[config.mk]
export PLATFORM = asap7
export DESIGN_NAME = pc_sequencer
export DESIGN_NICKNAME = d
export VERILOG_FILES = /design/src/rtl/pc_sequencer.sv
export SDC_FILE = /design/constraint.sdc
export NUM_CORES = 1
export LEC_CHECK = 0
export ABC_AREA = 1
export BUFFER_PORTS_ARGS = -buffer_cell BUFx2_ASAP7_75t_R
export CAP_MARGIN = 5
export CORE_MARGIN = 1
export CORE_UTILIZATION = 57
export CORNER = TC
export CTS_BUF_LIST = BUFx8_ASAP7_75t_R
export DETAILED_ROUTE_END_ITERATION = 12
export PLACE_DENSITY = 0.9
export SLEW_MARGIN = 20
export SYNTH_ARGS = -nofsm -noshare
export SYNTH_HDL_FRONTEND = slang
export SYNTH_SLANG_ARGS = --single-unit
[constraint.sdc]
# times in ps, capacitances in fF
create_clock -name clk -period 570 [get_ports clk]
set_clock_uncertainty 20 [all_clocks]
set_input_delay 0 -clock clk [delete_from_list [all_inputs] [get_ports clk]]
set_output_delay 0 -clock clk [all_outputs]
set_load 2 [all_outputs]
[src/rtl/pc_sequencer.sv]
// pc_sequencer: multi-cycle fetch / execute / update sequencer for the MIPS54 core.
// Drives the PC register load enable and next-PC value, handshakes with
// instruction memory and the execute datapath, and handles exception entry
// and ERET return. Every output is either a register or a decode of state.
module pc_sequencer #(
    parameter logic [31:0] RESET_PC   = 32'h0040_0000,
    parameter logic [31:0] EXC_VECTOR = 32'h0040_0004
) (
    input  logic        clk,
    input  logic        rst,
    input  logic        halt,
    input  logic [31:0] pc,
    output logic        imem_req,
    input  logic        imem_ack,
    output logic        exec_start,
    input  logic        exec_done,
    input  logic [2:0]  npc_sel,
    input  logic        branch_taken,
    input  logic [15:0] imm16,
    input  logic [25:0] jidx,
    input  logic [31:0] rs_val,
    input  logic [31:0] epc,
    input  logic        exc_req,
    output logic        pc_ena,
    output logic [31:0] pc_next,
    output logic        epc_we,
    output logic [31:0] epc_data
);

    typedef enum logic [1:0] {
        IDLE   = 2'd0,
        FETCH  = 2'd1,
        EXEC   = 2'd2,
        UPDATE = 2'd3
    } state_t;

    localparam logic [2:0] SEL_BRANCH = 3'd1;
    localparam logic [2:0] SEL_JUMP   = 3'd2;
    localparam logic [2:0] SEL_JR     = 3'd3;
    localparam logic [2:0] SEL_ERET   = 3'd4;

    state_t      state_q, state_d;
    logic        exec_start_q;
    logic        exc_q;
    logic [31:0] pc_next_q;
    logic [31:0] epc_data_q;

    logic [31:0] p4;
    logic [31:0] target;
    logic        exc_now;

    // State register; reset drops the sequencer straight back to IDLE.
    // NOTE: sequential state uses non-blocking assignments so every register
    // samples the pre-edge values and simulation matches the synthesized flops.
    always_ff @(posedge clk or posedge rst) begin
        if (rst) begin
            state_q <= IDLE;
        end else begin
            state_q <= state_d;
        end
    end

    // Next-state decode: halt only matters in IDLE, handshakes only in their own state.
    // NOTE: state_d gets a default before the case so no path leaves it
    // unassigned, which would otherwise infer a latch.
    always_comb begin
        state_d = state_q;
        case (state_q)
            IDLE:    if (!halt)     state_d = FETCH;
            FETCH:   if (imem_ack)  state_d = EXEC;
            EXEC:    if (exec_done) state_d = UPDATE;
            UPDATE:                 state_d = FETCH;
            default:                state_d = IDLE;
        endcase
    end

    // Next-PC target and exception detection, consumed only on the exec_done cycle.
    always_comb begin
        p4      = pc + 32'd4;
        target  = p4;
        exc_now = exc_req;
        case (npc_sel)
            SEL_BRANCH: if (branch_taken) target = p4 + {{14{imm16[15]}}, imm16, 2'b00};
            SEL_JUMP:   target = {p4[31:28], jidx, 2'b00};
            SEL_JR: begin
                target = rs_val;
                if (rs_val[1:0] != 2'b00) exc_now = 1'b1;
            end
            SEL_ERET:   target = epc;
            default:    target = p4;
        endcase
        if (exc_now) target = EXC_VECTOR;
    end

    // Registered strobes and data: exec_start marks the first EXEC cycle,
    // pc_next / epc_data / exception flag capture on the exec_done cycle and hold otherwise.
    always_ff @(posedge clk or posedge rst) begin
        if (rst) begin
            exec_start_q <= 1'b0;
            exc_q        <= 1'b0;
            pc_next_q    <= RESET_PC;
            epc_data_q   <= 32'd0;
        end else begin
            exec_start_q <= (state_q == FETCH) && imem_ack;
            if ((state_q == EXEC) && exec_done) begin
                exc_q     <= exc_now;
                pc_next_q <= target;
                if (exc_now) epc_data_q <= pc;
            end
        end
    end

    assign imem_req   = (state_q == FETCH);
    assign exec_start = exec_start_q;
    assign pc_ena     = (state_q == UPDATE);
    assign epc_we     = (state_q == UPDATE) && exc_q;
    assign pc_next    = pc_next_q;
    assign epc_data   = epc_data_q;

endmodule

==> results of run 1 <==
[metrics by stage]
| stage | power, W | cell area (µm²) | std cells | hold slack (ps) |
|---|---|---|---|---|
| finish | 0.000915 | 155 | 1612 | 1.36 |
| floorplan | 0.000586 | 121 | 1102 | -13.8 |
| global route | 0.000944 | 155 | 1612 | 2.01 |
| CTS | 0.000901 | 155 | 1612 | 0.00778 |
| detailed placement | 0.000713 | 138 | 1389 | 5.55 |
| global placement | 0.000705 | 138 | 1389 | 5.52 |
[layout by cell type, fill, tap and decap left out, types with 4 or more instances in the layout]
cell / synthesis / layout
AND2x2: 27 / 27
AND2x4: 4 / 4
AND3x1: 14 / 14
AO21x1: 100 / 100
AO221x1: 18 / 18
AO22x1: 8 / 8
AO32x1: 24 / 24
AOI21x1: 71 / 71
AOI22x1: 10 / 10
BUFx2: 41 / 422
BUFx3: 0 / 8
BUFx8: 0 / 10
DFFASRHQNx1: 68 / 68
INVx1: 172 / 172
INVx2: 6 / 11
NAND2x1: 115 / 115
NAND2x2: 16 / 16
NAND3x1: 20 / 20
NOR2x1: 128 / 128
NOR2x2: 9 / 9
NOR3x1: 13 / 13
OA211x2: 4 / 4
OA21x2: 21 / 21
OAI21x1: 68 / 68
OAI22x1: 12 / 12
OR3x1: 6 / 6
TIEHIx1: 1 / 68
XNOR2x2: 5 / 5
XOR2x2: 32 / 32
[metal layers]
metal	track usage, %	up-vias	share of wire (%)
M7	0	-	0
M6	0	0	0
M5	4.03	2	4.1
M4	4.86	139	17
M3	32.0	1146	49
M2	33.4	5898	30
M1	-	4266	-
[worst paths after layout]
| check | startpoint | end | cells after the start |
|---|---|---|---|
| max in group asynchronous | rst | epc_data[9] | 5 |
| max | pc[2] | pc_next[27] | 20 |
| min in group clk | epc[25] | pc_next[25] | 6 |
| min reg2reg | pc_next[16] | pc_next[16] | 1 |
| max reg2reg | state_q[1] | epc_data[24] | 8 |
| min | rst | epc_data[7] | 4 |
[flip-flops by register name (all words and copies together), names as in the netlist]
signal      count
epc_data       32
exc_q           1
exec_start      1
pc_next        32
state_q         2
[cell type report]
class                           count  area (µm²)  area share [%]
Inverter                          178        7.89            5.09
Clock inverter                      6       0.365           0.235
Tie cell                           68        2.97            1.92
Sequential cell                    68        25.8            16.6
Timing Repair Buffer              431        31.7            20.5
Clock buffer                       10        1.75            1.13
Multi-Input combinational cell    745        81.3            52.5
Tap cell                          106        3.09            2.00
[synthesized netlist by cell type (3+ instances only)]
| cell type | count | area, µm² |
|---|---|---|
| NOR2x1 | 128 | 11.2 |
| AO22x1 | 8 | 1.05 |
| AO21x1 | 100 | 8.75 |
| OAI22x1 | 12 | 1.75 |
| NOR2x2 | 9 | 1.31 |
| NAND3x1 | 20 | 3.21 |
| NAND2x2 | 16 | 2.33 |
| OR2x2 | 3 | 0.262 |
| OA211x2 | 4 | 0.467 |
| AO221x1 | 18 | 2.62 |
| NAND2x1 | 115 | 10.1 |
| INVx2 | 6 | 0.350 |
| AND3x1 | 14 | 1.22 |
| AOI22x1 | 10 | 1.46 |
| BUFx2 | 41 | 2.99 |
| XOR2x2 | 32 | 5.13 |
| OA21x2 | 21 | 2.14 |
| DFFASRHQNx1 | 68 | 25.8 |
| XNOR2x2 | 5 | 0.802 |
| AND2x4 | 4 | 0.583 |
| AO32x1 | 24 | 2.80 |
| XNOR2x1 | 3 | 0.525 |
| OR3x1 | 6 | 0.525 |
| AOI21x1 | 71 | 8.28 |
| OAI21x1 | 68 | 7.93 |
| NOR3x1 | 13 | 2.08 |
| MAJx2 | 3 | 0.394 |
| INVx1 | 172 | 7.52 |
| AND2x2 | 27 | 2.36 |
[worst max-delay path, delay by kind of cell]
family	cells	cell delay [ps]
AND/OR/NAND/NOR	11	268
AO/OA/AOI/OAI	5	76
buffers and inverters	3	64
XOR/XNOR	1	43
[power by group]
part | total, W | internal (W) | leakage [nW] | switching [W]
registers | 0.000282 | 0.000232 | 11.5 | 0.0000505
clock network | 0.000118 | 0.0000622 | 2.72 | 0.0000562
logic | 0.000515 | 0.000255 | 94.6 | 0.000260
[cells by family (layout without fill, tap and decap cells)]
| logic type | count (synthesis) | count (layout) |
|---|---|---|
| other | 1 | 68 |
| XOR/XNOR | 41 | 41 |
| flip-flops | 68 | 68 |
| AO/OA/AOI/OAI | 339 | 339 |
| buffers and inverters | 221 | 625 |
| AND/OR/NAND/NOR | 360 | 360 |
| adder cells (fa/ha/maj) | 5 | 5 |
==> results.sh, run 1 <==
export IMPL_grt_max_degree=63
export IMPL_synthSimpleGateAreaFrac_pct=30.5
export IMPL_hold_buffers=207
export IMPL_final_util_pct=75.3
export IMPL_fp_dieW_um=16.4
export IMPL_clock_latency_ps=54
export IMPL_p_leak_nw=109
export IMPL_ys_types=39
export IMPL_grt_pass1_wl_mm=5.24
export IMPL_synthXorXnorAreaFrac_pct=5.60
export IMPL_fin_ws_ps=129
export IMPL_startpoint_type="primary input"
export IMPL_worstPathCellList="BUFx2, BUFx2, NAND2x2, NOR2x2, NAND2x2, XOR2x1, NAND2x1, NAND2x2, NOR2x1, OR2x2, OAI21x1, NOR2x1, NAND2x1, AOI21x1, NOR2x1, NOR2x1, OAI21x1, AOI21x1, OAI21x1, BUFx2"
export IMPL_place_gp_congestion=0.608
export IMPL_nets=1651
export IMPL_wl_m2_mm=1.02
export IMPL_die_area_um2=269
export IMPL_hpwl_mm=2.48
export IMPL_cp_slowest_cell="NAND2x2"
export IMPL_slew_headroom_pct=25.4
export IMPL_synth_seq_cells=68
export IMPL_drive_gt1_share_pct=38.5
export IMPL_cts_buffers=9
export IMPL_syn_avg_cell_area_um2=0.114
export IMPL_synthFlopType="DFFASRHQNx1"
export IMPL_grt_usage_pct=15.3
export IMPL_grt_pass1_vias=10700
export IMPL_wl_mm=3.40
export IMPL_cp_slowest_stage_delay_ps=48
export IMPL_rsz0062_at_grt="no"
export IMPL_cts_tree="done"
export IMPL_fin_crit_sh_pct=77.3
export IMPL_post_drt_wl_per_cell_um=2.11
export IMPL_drc=0
export IMPL_seq_area_frac_synth_pct=21.8
export IMPL_pre_cts_ws_ps=106
export IMPL_synth_compound_area_share_pct=31.9
export IMPL_maxCapViolations=0
export IMPL_syn_to_final_growth_pct=30.8
export IMPL_crit_path_frequent_cell="NOR2x1"
export IMPL_vias=11500
export IMPL_routed_wl_m4_um=570
export IMPL_hold_path_class="in2async"
export IMPL_final_setup_tns_ps=0
export IMPL_via_per_inst=7.10
export IMPL_htree_num_levels=3
export IMPL_synth_fa_ha_area_share_pct=0.677
export IMPL_root_buffer="BUFx8"
export IMPL_cp_end_kind="flop"
export IMPL_dr_wl_m3_mm=1.67
export IMPL_synth_comb_area_leader="compound AO/OA/AOI/OAI gates"
export IMPL_fillers=879
export IMPL_row_count=53
export IMPL_synthCells=1035
export IMPL_cts_setup_buffers=0
export IMPL_cp_max_fo=8
export IMPL_outcome="finished clean"
export IMPL_ios=216
export IMPL_fmax_mhz=2270
export IMPL_powerDensity_nw_per_um2=5910
export IMPL_synthArstFlopShare_pct=100
export IMPL_clkSlewWorstSetupHoldPaths_ps=16
export IMPL_maxSlewViolCount=0
export IMPL_ant_nets=0
export IMPL_setup_violations=0
export IMPL_final_min_clock_period_ps=441
export IMPL_synth_area_um2=118
export IMPL_worstMarginPinSlew_ps=239
export IMPL_die_y_um=16.4
export IMPL_reg2reg_slack_ps=155
export IMPL_core_um2=206
export IMPL_vdd_drop_max_mv=1.93
export IMPL_overflow=0
export IMPL_yosysWarnings=1
export IMPL_finalHoldViolCount=0
export IMPL_crit_arrival_ps=457
export IMPL_crit_type="in2reg"
export IMPL_port_buffers=215
export IMPL_cts_sinks=68
export IMPL_drtIter0Drc=298
export IMPL_initial_core_util_pct=57.6
export IMPL_cts_buffer_depth=2
export IMPL_firstDrtPassIters=6
export IMPL_required_ps=587
export IMPL_antenna_cells=0
export IMPL_post_cts_resized=0
Note: power is estimated with default switching activity, not from simulation.
==> inputs of run 2 (changes only) <==
==> constraint.sdc (replaced) <==
# times in ps, capacitances in fF
create_clock -name clk -period 445 [get_ports clk]
set_clock_uncertainty 20 [all_clocks]
set_input_delay 0 -clock clk [delete_from_list [all_inputs] [get_ports clk]]
set_output_delay 0 -clock clk [all_outputs]
set_load 2 [all_outputs]
==> run 2 against run 1 <==
Compared with the run above: hold slack lost 0.28 ps; via count about the same; worst setup slack got worse by 130 ps; cell area grew 1.5%; die area did not move.
==> results.sh, run 2 (synthesis results as in run 1) <==
export IMPL_firstDrtPassIters=4
export IMPL_grt_usage_pct=15.4
export IMPL_rsz0062_at_grt="no"
export IMPL_combPwrFrac_pct=56.2
export IMPL_placed_cell_area_um2=140
export IMPL_core_um2=206
export IMPL_pwr_share_clk_pct=12.9
export IMPL_hold_path_class="in2reg"
export IMPL_hpwl_mm=2.47
export IMPL_final_min_clock_period_ps=441
export IMPL_antenna_cells=0
export IMPL_vdd_drop_max_mv=2.24
export IMPL_clkSlewWorstSetupHoldPaths_ps=16
export IMPL_cp_slowest_stage_delay_ps=42
export IMPL_finalHoldViolCount=0
export IMPL_worstMarginPinSlew_ps=211
export IMPL_powerDensity_nw_per_um2=7430
export IMPL_cts_tree="done"
export IMPL_slew_headroom_pct=34.0
export IMPL_overflow=0
export IMPL_finalInstanceArea_um2=157
export IMPL_dp_cells=1413
export IMPL_outcome="finished clean"
export IMPL_final_setup_tns_ps=0
export IMPL_wl_mm=3.42
export IMPL_layout_commonest_cell="BUFx2"
export IMPL_seqCellArea_um2=25.8
export IMPL_drtIter0Drc=249
export IMPL_fillers=890
export IMPL_row_count=53
export IMPL_cts_buffer_depth=2
export IMPL_cp_end_kind="flop"
export IMPL_ant_nets=0
export IMPL_seqPwrFrac_pct=30.9
export IMPL_fin_crit_sh_pct=99.0
export IMPL_multi_input_area_um2=81.3
export IMPL_htree_num_levels=3
export IMPL_path_buf_inv=5
export IMPL_swShare_pct=40.4
export IMPL_p_leak_nw=112
export IMPL_p_switching_w=0.000471
export IMPL_root_buffer="BUFx8"
export IMPL_via_per_inst=7.00
export IMPL_port_buffers=215
export IMPL_final_cell_count_no_fill=1638
export IMPL_cp_max_fo=6
export IMPL_final_util_pct=76.4
export IMPL_grtUsagem3_pct=32.5
export IMPL_grt_busiest_layer="M2"
export IMPL_place_gp_congestion=0.597
export IMPL_final_cell_mix="BUFx2 (423), INVx1 (171), NOR2x1 (128)"
export IMPL_fmax_mhz=2270
export IMPL_cp_slowest_cell="AND3x1"
export IMPL_cts_sinks=68
export IMPL_clock_latency_ps=54
export IMPL_ios=216
export IMPL_worstPathCellList="BUFx2, BUFx2, BUFx2, BUFx3, XOR2x2, FAx1, FAx1, AND3x1, OAI21x1, NOR2x1, NOR2x1, OAI21x1, AOI21x1, OAI21x1, XNOR2x1, NAND2x1, AOI21x1, OAI21x1, BUFx2"
export IMPL_gr_usage_m2_pct=33.5
export IMPL_required_ps=461
export IMPL_setup_violations=0
export IMPL_startpoint_type="primary input"
export IMPL_maxCapViolations=0
export IMPL_initial_core_util_pct=57.6
export IMPL_nets=1677
export IMPL_die_y_um=16.4
export IMPL_maxSlewViolCount=0
export IMPL_m4_usage_pct=4.83
export IMPL_internal_power_w=0.000696
export IMPL_die_area_um2=269
export IMPL_cp_top_family="compound AO/OA/AOI/OAI gates"
export IMPL_grt_pass1_vias=11000
export IMPL_crit_type="in2reg"
export IMPL_syn_to_final_growth_pct=32.7
export IMPL_drc=0
export IMPL_drive_gt1_share_pct=39.6
export IMPL_post_cts_resized=0
export IMPL_grt_pass1_wl_mm=5.32
export IMPL_fp_dieW_um=16.4
export IMPL_crit_arrival_ps=457
export IMPL_vias=11500
export IMPL_grt_max_degree=50
export IMPL_post_drt_wl_per_cell_um=2.09
export IMPL_cts_buffers=9
==> run 2: cell types whose count changed in the layout (fill, tap and decap cells not counted) <==
cell    previous run  this run
BUFx2            422       423
INVx4              1         0
INVx2             11         9
INVx3              0         4
BUFx10             1         0
INVx5              0         1
BUFx8             10         9
BUFx3              8        31
INVx1            172       171
BUFx6f             0         3
==> run 2: layout make-up <==
class,instances,area share [%]
Clock buffer,9,1.00
Clock inverter,7,0.325
Inverter,178,5.02
Multi-Input combinational cell,745,51.8
Sequential cell,68,16.4
Tap cell,106,1.97
Tie cell,68,1.89
Timing Repair Buffer,457,21.6
==> run 2: worst paths after layout <==
check,start,endpoint,slack [ps],cells after the start
worst min register to register,pc_next[19],pc_next[19],40,1
worst min-delay path,epc[26],pc_next[26],1,6
worst max-delay path,pc[2],pc_next[25],4,19
worst max register to register,state_q[1],epc_data[29],46,8
min in group asynchronous,rst,epc_data[2],13,5
max in group asynchronous,rst,epc_data[29],289,6
==> run 2: metal layers <==
layer	vias up	wire (µm)
M3	1062	1690
M5	2	137
M7	-	0
M6	0	2
M1	4319	-
M4	134	565
M2	5945	1020
==> run 2: worst min-delay path, cell delays in order <==
cell and delay [ps]:
BUFx2 15, AO32x1 18, AO221x1 21, BUFx2 18, AOI21x1 9, OAI21x1 9
==> run 2: timing repair <==
| item | 4_1_cts | 5_1_grt |
|---|---|---|
| hold buffers | 208 | 0 |
| hold endpoints to repair | 108 | 0 |
| setup buffers | 0 | 1 |
| endpoints found under the setup margin | 0 | 1 |
==> run 2: stage by stage <==
stage	hold slack (ps)	setup slack [ps]	total power, W
CTS	0.0678	12.8	0.00115
finish	1.08	4.33	0.00117
detailed placement	5.92	-2.96	0.000916
floorplan	-13.8	27.5	0.000751
global route	2.17	0.986	0.00120
global placement	5.36	7.06	0.000908
==> run 2: power by group through the flow <==
| stage | combinational (W) | clock (W) | sequential [W] |
|---|---|---|---|
| 2_1_floorplan | 0.000398 | 0 | 0.000353 |
| 3_3_place_gp | 0.000549 | 0 | 0.000359 |
| 3_5_place_dp | 0.000555 | 0 | 0.000361 |
| 4_1_cts | 0.000641 | 0.000150 | 0.000358 |
| 5_1_grt | 0.000682 | 0.000156 | 0.000365 |
| 6_report | 0.000656 | 0.000150 | 0.000361 |
